===== src/rtl/mem_stage_pipe.sv =====
// Memory stage pipeline register: accepts ALU results and loads,
// waits for the memory response and extracts/extends load data.
module mem_stage_pipe #(
    parameter int          DATA_W   = 32,
    parameter logic [31:0] RESET_PC = 32'hbfc00000
) (
    input  logic                clk,
    input  logic                reset,
    input  logic                flush,
    input  logic                in_valid,
    output logic                in_ready,
    input  logic                in_load,
    input  logic [1:0]          in_size,
    input  logic                in_unsigned,
    input  logic [1:0]          in_part,
    input  logic [4:0]          in_dest,
    input  logic [DATA_W-1:0]   in_value,
    input  logic [31:0]         in_pc,
    input  logic [31:0]         in_inst,
    input  logic                rsp_valid,
    input  logic [DATA_W-1:0]   rsp_data,
    output logic                out_valid,
    input  logic                out_ready,
    output logic [4:0]          out_dest,
    output logic [DATA_W-1:0]   out_value,
    output logic [DATA_W/8-1:0] out_wen,
    output logic [31:0]         out_pc,
    output logic [31:0]         out_inst,
    output logic                fwd_pending,
    output logic                rsp_err
);

    localparam int NB    = DATA_W / 8;
    localparam int OFS_W = $clog2(NB);

    localparam logic [1:0] S_EMPTY = 2'd0;
    localparam logic [1:0] S_WAIT  = 2'd1;
    localparam logic [1:0] S_FULL  = 2'd2;
    localparam logic [1:0] S_DRAIN = 2'd3;

    logic [1:0]        state_q, state_d;
    logic              err_q, err_d;
    logic [4:0]        dest_q, dest_d;
    logic [DATA_W-1:0] value_q, value_d;
    logic [NB-1:0]     wen_q, wen_d;
    logic [31:0]       pc_q, pc_d;
    logic [31:0]       inst_q, inst_d;
    logic [1:0]        size_q, size_d;
    logic              uns_q, uns_d;
    logic [1:0]        part_q, part_d;
    logic [2:0]        ofs_q, ofs_d;

    logic              accept;
    logic [DATA_W-1:0] load_value;
    logic [NB-1:0]     load_wen;

    logic [OFS_W-1:0]  lane;
    logic [DATA_W-1:0] shifted;
    logic [DATA_W-1:0] mask;
    logic              sign;
    logic [5:0]        wsh;
    logic [31:0]       word;
    logic [1:0]        j;
    logic [31:0]       pv;
    logic [3:0]        pw;

    assign in_ready    = (state_q == S_EMPTY) | ((state_q == S_FULL) & out_ready);
    assign accept      = in_valid & in_ready & ~flush;
    assign out_valid   = (state_q == S_FULL);
    assign fwd_pending = (state_q == S_WAIT);
    assign rsp_err     = err_q;
    assign out_dest    = dest_q;
    assign out_value   = value_q;
    assign out_wen     = wen_q;
    assign out_pc      = pc_q;
    assign out_inst    = inst_q;

    // Load data extraction: aligned lane select plus extension, or lwl/lwr merge.
    always_comb begin
        lane    = ofs_q[OFS_W-1:0] & ~((OFS_W'(1) << size_q) - OFS_W'(1));
        shifted = rsp_data >> {lane, 3'b000};
        mask    = '1;
        sign    = shifted[DATA_W-1];
        case (size_q)
            2'd0: begin
                mask = DATA_W'(8'hFF);
                sign = shifted[7];
            end
            2'd1: begin
                mask = DATA_W'(16'hFFFF);
                sign = shifted[15];
            end
            2'd2: begin
                mask = DATA_W'(32'hFFFF_FFFF);
                sign = shifted[31];
            end
            default: begin
                mask = '1;
                sign = shifted[DATA_W-1];
            end
        endcase
        wsh  = (DATA_W == 64 && ofs_q[2]) ? 6'd32 : 6'd0;
        word = 32'(rsp_data >> wsh);
        j    = ofs_q[1:0];
        pv   = '0;
        pw   = '0;
        if (part_q == 2'd1) begin
            pv = word << {2'd3 - j, 3'b000};
            pw = 4'hF << (2'd3 - j);
        end else if (part_q == 2'd2) begin
            pv = word >> {j, 3'b000};
            pw = 4'hF >> j;
        end
        if (part_q == 2'd1 || part_q == 2'd2) begin
            load_value = DATA_W'(pv);
            load_wen   = NB'(pw);
        end else begin
            load_value = (shifted & mask) | ((~uns_q & sign) ? ~mask : '0);
            load_wen   = '1;
        end
    end

    // Next-state logic: handshake FSM, field capture and sticky error.
    always_comb begin
        state_d = state_q;
        err_d   = err_q;
        dest_d  = dest_q;
        value_d = value_q;
        wen_d   = wen_q;
        pc_d    = pc_q;
        inst_d  = inst_q;
        size_d  = size_q;
        uns_d   = uns_q;
        part_d  = part_q;
        ofs_d   = ofs_q;
        case (state_q)
            S_EMPTY: begin
                if (accept) state_d = in_load ? S_WAIT : S_FULL;
            end
            S_WAIT: begin
                if (flush) begin
                    state_d = rsp_valid ? S_EMPTY : S_DRAIN;
                end else if (rsp_valid) begin
                    state_d = S_FULL;
                    value_d = load_value;
                    wen_d   = load_wen;
                end
            end
            S_FULL: begin
                if (flush) state_d = S_EMPTY;
                else if (accept) state_d = in_load ? S_WAIT : S_FULL;
                else if (out_ready) state_d = S_EMPTY;
            end
            default: begin
                if (rsp_valid) state_d = S_EMPTY;
            end
        endcase
        if (accept) begin
            dest_d  = in_dest;
            value_d = in_value;
            wen_d   = '1;
            pc_d    = in_pc;
            inst_d  = in_inst;
            size_d  = in_size;
            uns_d   = in_unsigned;
            part_d  = in_part;
            ofs_d   = in_value[2:0];
        end
        if (rsp_valid && (state_q == S_EMPTY || state_q == S_FULL)) err_d = 1'b1;
    end

    // State and output registers with asynchronous reset.
    always_ff @(posedge clk or posedge reset) begin
        if (reset) begin
            state_q <= S_EMPTY;
            err_q   <= 1'b0;
            dest_q  <= '0;
            value_q <= '0;
            wen_q   <= '0;
            pc_q    <= RESET_PC;
            inst_q  <= '0;
            size_q  <= '0;
            uns_q   <= 1'b0;
            part_q  <= '0;
            ofs_q   <= '0;
        end else begin
            state_q <= state_d;
            err_q   <= err_d;
            dest_q  <= dest_d;
            value_q <= value_d;
            wen_q   <= wen_d;
            pc_q    <= pc_d;
            inst_q  <= inst_d;
            size_q  <= size_d;
            uns_q   <= uns_d;
            part_q  <= part_d;
            ofs_q   <= ofs_d;
        end
    end

endmodule


===== config.mk =====
export PLATFORM = ihp-sg13g2
export DESIGN_NAME = mem_stage_pipe
export DESIGN_NICKNAME = d
export VERILOG_FILES = /design/src/rtl/mem_stage_pipe.sv
export SDC_FILE = /design/constraint.sdc
export NUM_CORES = 1
export LEC_CHECK = 0
export BUFFER_PORTS_ARGS = -buffer_cell sg13g2_buf_2
export CAP_MARGIN = 30
export CELL_PAD_IN_SITES_DETAIL_PLACEMENT = 0
export CELL_PAD_IN_SITES_GLOBAL_PLACEMENT = 1
export CORE_ASPECT_RATIO = 1.5
export CORE_MARGIN = 35
export CORE_UTILIZATION = 43
export CTS_CLUSTER_DIAMETER = 50
export DETAILED_ROUTE_END_ITERATION = 8
export GPL_ROUTABILITY_DRIVEN = 0
export GPL_TIMING_DRIVEN = 0
export PLACE_DENSITY_LB_ADDON = 0.1
export REMOVE_ABC_BUFFERS = 1
export SYNTH_ARGS = -nofsm -noshare
export SYNTH_HDL_FRONTEND = slang
export SYNTH_SLANG_ARGS = --single-unit

===== constraint.sdc =====
create_clock -name clk -period 4.3 [get_ports clk]
set_clock_uncertainty 0.1 [all_clocks]
set_input_delay 0 -clock clk [delete_from_list [all_inputs] [get_ports clk]]
set_output_delay 0 -clock clk [all_outputs]
set_load 0.1 [all_outputs]

==> flow_summary_export.csv, run 1 <==
group,metric,value,unit
run_status,status,"finished, violations left",
run_status,violations,"fanout limit",
clock_tree,root_buffer,"buf_8",
layout,drive_gt1_share,27.6,%
worst_setup_path,cp.required,4.44,ns
floorplan,taps,0,
hold_path,hp-start,"in_pc[25]",
sta,relSlewSlack,65.4,%
route,drtAntennaViolNets,0,
floorplan,row_count,51,
global_routing,grt.overflow.total,0,
layout,final_cell_area,0.0176,mm^2
clock_tree,cts_setup_buffers,0,
clock_tree,clk_pin_slew,0.02,ns
floorplan,die_h,269,um
worst_setup_path,worstSetupPathDepth,12,
route,drc_errors,0,
worst_setup_path,cpMostUsedCell,"buf_1",
synthesis,syn_area_per_cell,18.4,um^2
layout,nets,1240,
worst_setup_path,critPathLaunch,"ofs_q[0]",
sta,finalCritPeriodShare,70.6,%
power_and_ir_drop,ir_drop,9.42,mV
layout,mostFrequentLayoutCell,"buf_2",
global_routing,grt_first_pass_wirelength,62.2,mm
sta,fmax,330,MHz
clock_tree,worstSkewPairLatency,0.36,ns
place,hpwlAfterDp,31.9,mm
route,firstDrtPassIters,4,
floorplan,io-pin-count,254,
global_routing,grt_pass1_vias,7191,
worst_setup_path,crit_path_start_kind,"flop",
power_and_ir_drop,p_leak,0.664,uW
place,placed_area,0.0138,mm^2
sta,worst_pin_slew,0.867,ns
sta,finalMaxSlewViolations,0,
clock_tree,cts_buffer_depth,3,
synthesis,yosysWarnings,1,
floorplan,die_w,203,um
flow_run,cap_viol_max_count,0,
clock_tree,numCtsBuffers,49,
place,dp_cells,905,
power_and_ir_drop,powerDensity,299,mW/mm^2
layout,regArea,0.00563,mm^2
worst_setup_path,slowest_delay,0.40,ns
floorplan,start_util,44.5,%
sta,drv_fanout,1,
layout,postLayoutCoreUtil,69.3,%
sta,grt_setup_unrepaired,"false",
clock_tree,cts_tree,"done",
worst_setup_path,setup.worst_path.class,"reg -> reg",
synthesis,synthCells,616,
worst_setup_path,crit_buf_inv,6,
sta,period_needed,3.03,ns
sta,setup_viol_count_final,0,
floorplan,die-area,0.0544,mm^2
layout,layout_common_cells,"buf_2 (253), dlygate4sd3_1 (139), dfrbpq_1 (115)",
route,wirelength,43.8,mm
worst_setup_path,crit_chain,"buf_1 > buf_1 > buf_1 > nor2b_2 > mux2_1 > a221oi_1 > a21o_2 > nor2_2 > buf_1 > buf_1 > a221oi_1 > dlygate4sd3_1",
power_and_ir_drop,finalPower,5260,uW
clock_tree,cts_hold_buf,139,
layout,finalNonFillerCells,1106,
worst_setup_path,crit_arrival,3.18,ns
layout,fill_cells,1140,
worst_setup_path,r2r_slack,1.27,ns
synthesis,synth-seq-area-share,49.7,%
layout,diodes,0,
route,vias,7088,
sta,hold_viol,0,
clock_tree,post_cts_resized,0,
route,drt_iter0_markers,547,
clock_tree,cts.sink_count,115,
global_routing,antenna_found_initial,0,
clock_tree,h-tree-depth,5,
hold_path,hold_path.class,"in -> reg",
global_routing,grtUsageTotal,10.5,%
route,wl_per_cell,39.6,um
synthesis,synth-seq-cells,115,
worst_setup_path,end_kind,"flop",
floorplan,core,0.0254,mm^2
synthesis,netlist_area,0.0113,mm^2
route,avgViaCountPerCell,6.41,
place,port_buffers,253,
worst_setup_path,cp_slowest_cell,"dlygate4sd3_1",
worst_setup_path,critPathMaxFanout,8,
worst_setup_path,cp-endpoint,"out_value[28]",
layout,syn_to_final_growth,55.7,%
worst_setup_path,r2r-end,"out_value[28]",
worst_setup_path,r2r-start,"ofs_q[0]",
worst_setup_path,rr_worst_depth,12,
synthesis,synth_cell_types,28,
worst_setup_path,path_delay_family,"buffers and inverters",
global_routing,grt_max_degree,17,
layout,multi_input_area,0.00495,mm^2
==> worst min path at each step <==
stage                 endpoint  slack (ns)  cells after the start
finish              out_pc[25]        0.04                      3
global route        out_pc[25]        0.01                      3
CTS                 out_pc[25]        0.02                      3
detailed placement  out_pc[25]        0.04                      2
global placement    out_pc[26]        0.03                      2
floorplan           out_pc[22]       -0.03                      1
==> power breakdown <==
group | switching [uW] | total [uW] | internal (uW)
sequential | 89.7 | 1840 | 1750
combinational | 1290 | 1840 | 552
clock | 472 | 1580 | 1110
==> cells in the mapped netlist <==
cell type | instances | area (um^2)
dfrbpq_1 | 115 | 5630
mux2_1 | 102 | 1850
nand3_1 | 48 | 435
inv_1 | 47 | 256
a221oi_1 | 39 | 566
buf_1 | 33 | 240
nand2_1 | 33 | 240
o21ai_1 | 29 | 263
a22oi_1 | 26 | 282
nor2_1 | 21 | 152
nor3_1 | 19 | 172
a21oi_1 | 18 | 163
nor2b_1 | 17 | 154
buf_2 | 15 | 136
a21o_1 | 12 | 152
nand2b_1 | 7 | 63.5
nand4_1 | 7 | 76.2
and2_1 | 6 | 54.4
mux4_1 | 5 | 191
buf_4 | 3 | 43.5
buf_8 | 3 | 70.8
nand3b_1 | 3 | 38.1
nor4_1 | 2 | 21.8
or2_1 | 2 | 18.1
a21o_2 | 1 | 14.5
and3_1 | 1 | 12.7
nor2_2 | 1 | 10.9
nor2b_2 | 1 | 12.7
==> stage by stage <==
step	setup WS, ns	hold slack [ns]	setup TNS (ns)
after floorplan	-4.27	-0.0279	-395.92
after global placement	-8.39	0.0326	-720.54
after detailed placement	1.69	0.0395	0
after CTS	1.32	0.0155	0
after global routing	1.08	0.0101	0
final	1.27	0.0377	0
==> cell type report <==
class / count / area share (%)
clock buffers: 49 / 8.53
clock inverters: 13 / 0.401
inverters: 47 / 1.45
flip-flops and latches: 115 / 32.0
multi-input cells: 400 / 28.1
repair buffers: 482 / 29.6
==> state kept, by name (all words and copies together), names as in the netlist <==
register / cells
part_q: 2
ofs_q: 2
out_value: 32
out_inst: 32
out_wen: 4
out_pc: 32
state_q: 2
uns_q: 1
rsp_err: 1
size_q: 2
out_dest: 5
==> routing by layer <==
layer / global-route usage, % / vias up / wire length, um
Metal2: 25.9 / 3470 / 21800
Metal5: 0 / - / 11
Metal1: - / 3314 / -
Metal4: 0.365 / 2 / 2150
Metal3: 16.6 / 302 / 19900
==> worst reg2reg max path, stage delays in order (launching register included) <==
cell and delay (ns):
dfrbpq_1 0.17, buf_1 0.18, buf_1 0.26, buf_1 0.23, nor2b_2 0.20, mux2_1 0.19, a221oi_1 0.28, a21o_2 0.20
nor2_2 0.08, buf_1 0.22, buf_1 0.22, a221oi_1 0.17, dlygate4sd3_1 0.40
==> cells by family after synthesis <==
logic type | synth area share (%)
flip-flops | 49.7
AND/OR/NAND/NOR | 12.9
AO/OA/AOI/OAI | 12.7
multiplexers | 18.0
buffers and inverters | 6.58
(Power assumes the default switching activity.)
==> inputs of run 2 (changes only) <==
ABC_AREA = 1   (was not set)
CORE_UTILIZATION = 39   (was 43)
clock period = 3.15 ns   (was 4.3 ns; I/O delays follow)
==> run 2 against run 1 <==
Compared with the run above:
- the flow still finishes with violations (fanout limit)
- synthesized area is 8.2% higher
- wire length is 4.4% higher
- sequential share of layout area is 2.1 points lower
- count of clock-buffer cells in the layout stayed put
- global-route usage is 0.93 points lower
==> flow_summary_export.csv, run 2 <==
group,metric,value,unit
floorplan,die_h,287,um
sta,setup_viol_count_final,0,
clock_tree,worstSkewPairLatency,0.37,ns
global_routing,grt_pass1_vias,7988,
sta,grt_setup_unrepaired,"false",
route,wirelength,45.8,mm
global_routing,grt.overflow.total,0,
synthesis,synth_top_area_share,46.0,%
worst_setup_path,crit_path_start_kind,"flop",
sta,worst_pin_slew,0.332,ns
power_and_ir_drop,power_switching,4800,uW
clock_tree,cts_buffer_depth,3,
sta,hold_viol,0,
synthesis,netlist_area,0.0123,mm^2
sta,relSlewSlack,86.8,%
worst_setup_path,cp.required,3.29,ns
synthesis,synth_xor_area_share,0,%
synthesis,muxShareOfSynthArea,9.03,%
route,drt_iter0_markers,386,
floorplan,io-pin-count,254,
synthesis,synth-seq-area-share,46.0,%
synthesis,synth_compound_area_share,14.3,%
route,vias,7813,
synthesis,synth-seq-cells,115,
layout,syn_to_final_growth,53.9,%
worst_setup_path,critPathMaxFanout,8,
floorplan,die_w,215,um
place,hpwlAfterDp,33.5,mm
route,firstDrtPassIters,5,
synthesis,synth_cell_types,24,
hold_path,hold_path.class,"in -> reg",
layout,nets,1515,
worst_setup_path,cpMostUsedCell,"nand2_1",
run_status,status,"finished, violations left",
sta,period_needed,2.87,ns
route,metal3_length,21.8,mm
layout,final_cell_area,0.0189,mm^2
worst_setup_path,setup.worst_path.class,"reg -> reg",
route,avgViaCountPerCell,5.66,
run_status,violations,"fanout limit",
power_and_ir_drop,combPwrFrac,50.2,%
global_routing,grt_max_degree,17,
floorplan,taps,0,
synthesis,yosysTopAreaCell,"dfrbpq_1",
sta,fmax,349,MHz
synthesis,synthCells,862,
worst_setup_path,crit_arrival,3.01,ns
power_and_ir_drop,powerDensity,567,mW/mm^2
sta,drv_fanout,1,
worst_setup_path,slowest_delay,0.36,ns
power_and_ir_drop,p_leak,0.895,uW
route,dr_wl_metal4,2.03,mm
worst_setup_path,crit_chain,"buf_2 > buf_1 > nor2_2 > nand2_2 > buf_1 > buf_1 > nand2_2 > buf_1 > nor2b_1 > nor2b_2 > nand3_1 > nand2_1 > nand2_2 > buf_1 > nand2_1 > nand2_1 > nand2_1 > nand2_1 > dlygate4sd3_1 > nand2_1",
layout,drive_gt1_share,23.5,%
worst_setup_path,crit_buf_inv,7,
worst_setup_path,path_delay_family,"buffers and inverters",
place,placed_area,0.0148,mm^2
clock_tree,clk_pin_slew,0.03,ns
sta,finalMaxSlewViolations,0,
clock_tree,numCtsBuffers,49,
global_routing,grt_first_pass_wirelength,64.1,mm
power_and_ir_drop,finalPower,10700,uW
clock_tree,root_buffer,"buf_8",
clock_tree,h-tree-depth,5,
flow_run,cap_viol_max_count,0,
synthesis,yosysWarnings,1,
layout,layout_common_cells,"buf_2 (254), nand2_1 (219), dlygate4sd3_1 (148)",
synthesis,yosys.area_share.simple,22.5,%
layout,mostFrequentLayoutCell,"buf_2",
route,wl_metal2,21.9,mm
synthesis,yosysMostFrequentCell,"nand2_1",
worst_setup_path,cp_slowest_cell,"dlygate4sd3_1",
clock_tree,cts_tree,"done",
route,drc_errors,0,
synthesis,ys.flop_type,"dfrbpq_1",
global_routing,grtUsageTotal,9.53,%
synthesis,synth_common_cells,"nand2_1 (219), dfrbpq_1 (115), inv_1 (91)",
floorplan,start_util,40.1,%
clock_tree,cts.sink_count,115,
synthesis,synth_comb_area_leader,"simple AND/OR/NAND/NOR gates",
synthesis,syn_area_per_cell,14.2,um^2
route,wl_per_cell,33.1,um
route,drtAntennaViolNets,0,
layout,diodes,0,
floorplan,die-area,0.0616,mm^2
global_routing,antenna_found_initial,0,
power_and_ir_drop,pwr-share-clk,20.2,%
power_and_ir_drop,ir_drop,9.96,mV
layout,fill_cells,1610,
power_and_ir_drop,internal_power,5880,uW
floorplan,row_count,56,
place,port_buffers,253,
worst_setup_path,end_kind,"flop",
power_and_ir_drop,pwr-share-seq,29.6,%
power_and_ir_drop,swShare,45.0,%
sta,finalCritPeriodShare,91.0,%
floorplan,core,0.0306,mm^2
synthesis,synth_top_cells_by_area,"dfrbpq_1 (46%), nand2_1 (13%), mux2_1 (9.0%)",
==> run 2: metal layers <==
metal	track usage [%]	up-vias	share of wire, %
Metal1	-	3937	-
Metal2	22.4	3641	48
Metal3	15.9	233	48
Metal4	0.417	2	4.4
Metal5	0	-	0.026
==> run 2: kinds of logic after synthesis <==
kind of cell,count (synthesis)
flip-flops,115
buffers and inverters,147
AO/OA/AOI/OAI,184
multiplexers,61
AND/OR/NAND/NOR,355
==> run 2: tightest hold or removal path, stage by stage <==
cell	delay, ns
buf_2	0.06
nand2_1	0.05
o21ai_1	0.07
nand2_1	0.06
nand3_1	0.05
nand2b_1	0.08
nand2_1	0.05
nand2_1	0.03
==> run 2: final timing paths <==
check / from / to / slack [ns] / cells after the start
setup / recovery: size_q[1] / out_value[27] / 0.28 / 20
max in group asynchronous: reset / out_pc[20] / 2.26 / 6
hold / removal: rsp_data[8] / out_value[8] / 0.03 / 8
setup reg to reg: size_q[1] / out_value[27] / 0.28 / 20
min in group asynchronous: reset / size_q[1] / 0.16 / 4
hold reg to reg: rsp_err / rsp_err / 0.19 / 1
==> run 2: power by group through the flow <==
| stage | Sequential [uW] | Clock, uW | Combinational, uW |
|---|---|---|---|
| 2_1_floorplan | 5140 | 0 | 1820 |
| 3_3_place_gp | 3230 | 0 | 5070 |
| 3_5_place_dp | 3140 | 0 | 5060 |
| 4_1_cts | 3130 | 2160 | 5330 |
| 5_1_grt | 3210 | 2260 | 5710 |
| 6_report | 3160 | 2160 | 5370 |
==> run 2: timing repair <==
action / in CTS / in global routing
setup buffers: 0 / 4
resized for setup: 0 / 1
hold endpoints to repair: 115 / 8
endpoints found under the setup margin: 0 / 8
hold buffers: 140 / 8
==> run 2: final cells by class <==
type / count / area (um^2) / area share [%]
inverters: 94 / 517 / 2.74
flip-flops and latches: 115 / 5630 / 29.9
clock inverters: 13 / 70.8 / 0.375
clock buffers: 49 / 1500 / 7.98
multi-input cells: 600 / 5620 / 29.8
repair buffers: 510 / 5510 / 29.2
==> run 2: per-stage QoR <==
step	hold WS [ns]	TNS [ns]	utilization (%)	setup slack [ns]	instances
global route	0.00196	0	61.7	0.0305	1381
CTS	0.00830	0	61.1	0.0217	1369
finish	0.0349	0	61.7	0.284	1381
floorplan	-0.0279	-265.91	-	-3.93	809
detailed placement	0.0361	0	48.5	0.343	1167
global placement	0.0316	-467.97	46.0	-6.93	1062
==> inputs of run 3 (changes only) <==
CAP_MARGIN = 25   (was 30)
CELL_PAD_IN_SITES_DETAIL_PLACEMENT = 1   (was 0)
==> run 3 against run 2 <==
Compared with the run above:
- the run still ends with fanout limit unresolved
- sequential share of layout area up 0.29 points
- clock power increased by 3%
- flip-flop and latch count did not move
- critical path depth is 1 higher
- hold slack worse by 0.0012 ns
- final cell count shrank 0.94%
- critical endpoint unchanged
==> flow_summary_export.csv, run 3 (same netlist as run 2, synthesis figures left out) <==
group,metric,value,unit
run_status,status,"finished, violations left",
worst_setup_path,cpMostUsedCell,"nand2_1",
clock_tree,root_buffer,"buf_8",
global_routing,grt_max_degree,17,
floorplan,core,0.0306,mm^2
sta,finalCritPeriodShare,94.7,%
sta,tns,0,ns
route,metal3_length,23.9,mm
route,firstDrtPassIters,6,
global_routing,grt.overflow.total,0,
sta,period_needed,2.98,ns
clock_tree,numCtsBuffers,49,
layout,layout_common_cells,"buf_2 (254), nand2_1 (219), dlygate4sd3_1 (139)",
worst_setup_path,crit_path_start_kind,"flop",
layout,final_cell_area,0.0187,mm^2
place,port_buffers,253,
layout,diodes,0,
floorplan,row_count,56,
route,drc_errors,0,
floorplan,taps,0,
route,wl_per_cell,38.4,um
floorplan,die-area,0.0616,mm^2
power_and_ir_drop,ir_drop,10.1,mV
floorplan,die_w,215,um
hold_path,hold_path.class,"in -> reg",
clock_tree,cts_setup_buffers,0,
route,wl_metal2,26.5,mm
power_and_ir_drop,p_leak,0.766,uW
route,drtAntennaViolNets,0,
global_routing,grtUsageTotal,11.1,%
worst_setup_path,cp.required,3.30,ns
clock_tree,cts_tree,"done",
floorplan,start_util,40.1,%
worst_setup_path,critPathMaxFanout,8,
sta,setup_viol_count_final,0,
place,pre_cts_slack,0.329,ns
worst_setup_path,path_delay_family,"buffers and inverters",
floorplan,die_h,287,um
layout,nets,1502,
layout,mostFrequentLayoutCell,"buf_2",
power_and_ir_drop,finalPower,10900,uW
sta,relSlewSlack,72.0,%
sta,finalMaxSlewViolations,0,
sta,fmax,335,MHz
route,dr_wl_metal4,2.15,mm
layout,drive_gt1_share,23.7,%
worst_setup_path,crit_arrival,3.13,ns
place,hpwlAfterDp,35.3,mm
route,top_layer,"Metal5",
route,vias,8215,
route,wirelength,52.5,mm
worst_setup_path,slowest_delay,0.38,ns
layout,postLayoutCoreUtil,61.1,%
clock_tree,cts_buffer_depth,3,
global_routing,grt_pass1_vias,8447,
sta,hold_viol,0,
clock_tree,worstSkewPairLatency,0.37,ns
worst_setup_path,crit_chain,"buf_2 > buf_1 > nor2_2 > nand2_2 > buf_1 > buf_1 > nand2_2 > buf_1 > inv_2 > nand2_1 > nand2_1 > nand2_1 > nand2_1 > nand2_2 > buf_1 > nand2_1 > nand2_1 > nand2_1 > nand2_1 > dlygate4sd3_1 > nand2_1",
clock_tree,cts.sink_count,115,
flow_run,cap_viol_max_count,0,
route,avgViaCountPerCell,6.01,
route,drt_iter0_markers,443,
global_routing,antenna_found_initial,0,
worst_setup_path,cp_slowest_cell,"dlygate4sd3_1",
worst_setup_path,crit_buf_inv,8,
clock_tree,clk_pin_slew,0.03,ns
worst_setup_path,setup.worst_path.class,"reg -> reg",
sta,drv_fanout,1,
sta,worst_pin_slew,0.702,ns
layout,syn_to_final_growth,52.4,%
clock_tree,h-tree-depth,5,
global_routing,grt_first_pass_wirelength,73.2,mm
floorplan,io-pin-count,254,
sta,layout_setup_ws,0.167,ns
sta,grt_setup_unrepaired,"false",
run_status,violations,"fanout limit",
power_and_ir_drop,powerDensity,585,mW/mm^2
place,placed_area,0.0148,mm^2
worst_setup_path,end_kind,"flop",
## run 3: metal layers
metal | GRT usage, % | vias up
Metal5 | 0 | -
Metal4 | 0.502 | 4
Metal3 | 17.3 | 253
Metal2 | 27.5 | 4058
Metal1 | - | 3900
## run 3: area by class of cell
| class | count | area, um^2 |
|---|---|---|
| Inverter | 94 | 517 |
| Clock inverter | 13 | 70.8 |
| Fill cell | 2076 | 11900 |
| Timing Repair Buffer | 497 | 5330 |
| Sequential cell | 115 | 5630 |
| Multi-Input combinational cell | 600 | 5620 |
| Clock buffer | 49 | 1500 |
## run 3: path summary, 6_finish.rpt
check	start	to	slack, ns	cells after the start
max in group asynchronous	reset	out_pc[17]	2.14	6
hold reg to reg	out_value[31]	out_value[31]	0.19	2
setup reg to reg	size_q[1]	out_value[27]	0.17	21
min in group asynchronous	reset	ofs_q[1]	0.20	4
setup / recovery	size_q[1]	out_value[27]	0.17	21
hold / removal	rsp_data[1]	out_value[9]	0.03	7
## run 3: through the flow
stage,hold WS [ns],cells
after floorplan,-0.0279,809
after global placement,0.0316,1062
after detailed placement,0.0390,1167
after CTS,0.0120,1368
after global routing,0.0173,1368
final,0.0337,1368
## run 3: repair_timing
item,CTS,global route
gates resized for setup,0,1
endpoints found under the hold margin,115,0
endpoints found under the setup margin,0,16
hold buffers,139,0
## run 3: report_power, final
part,switching (uW),internal [uW]
clock network,707,1520
registers,286,2920
logic,4060,1440
total,5050,5880
## run 3: worst min-delay path: stages
cell	delay, ns
buf_2	0.07
o21ai_1	0.08
nand2b_1	0.10
nand3_1	0.05
nand2b_1	0.07
nand2_1	0.05
nand2_1	0.04
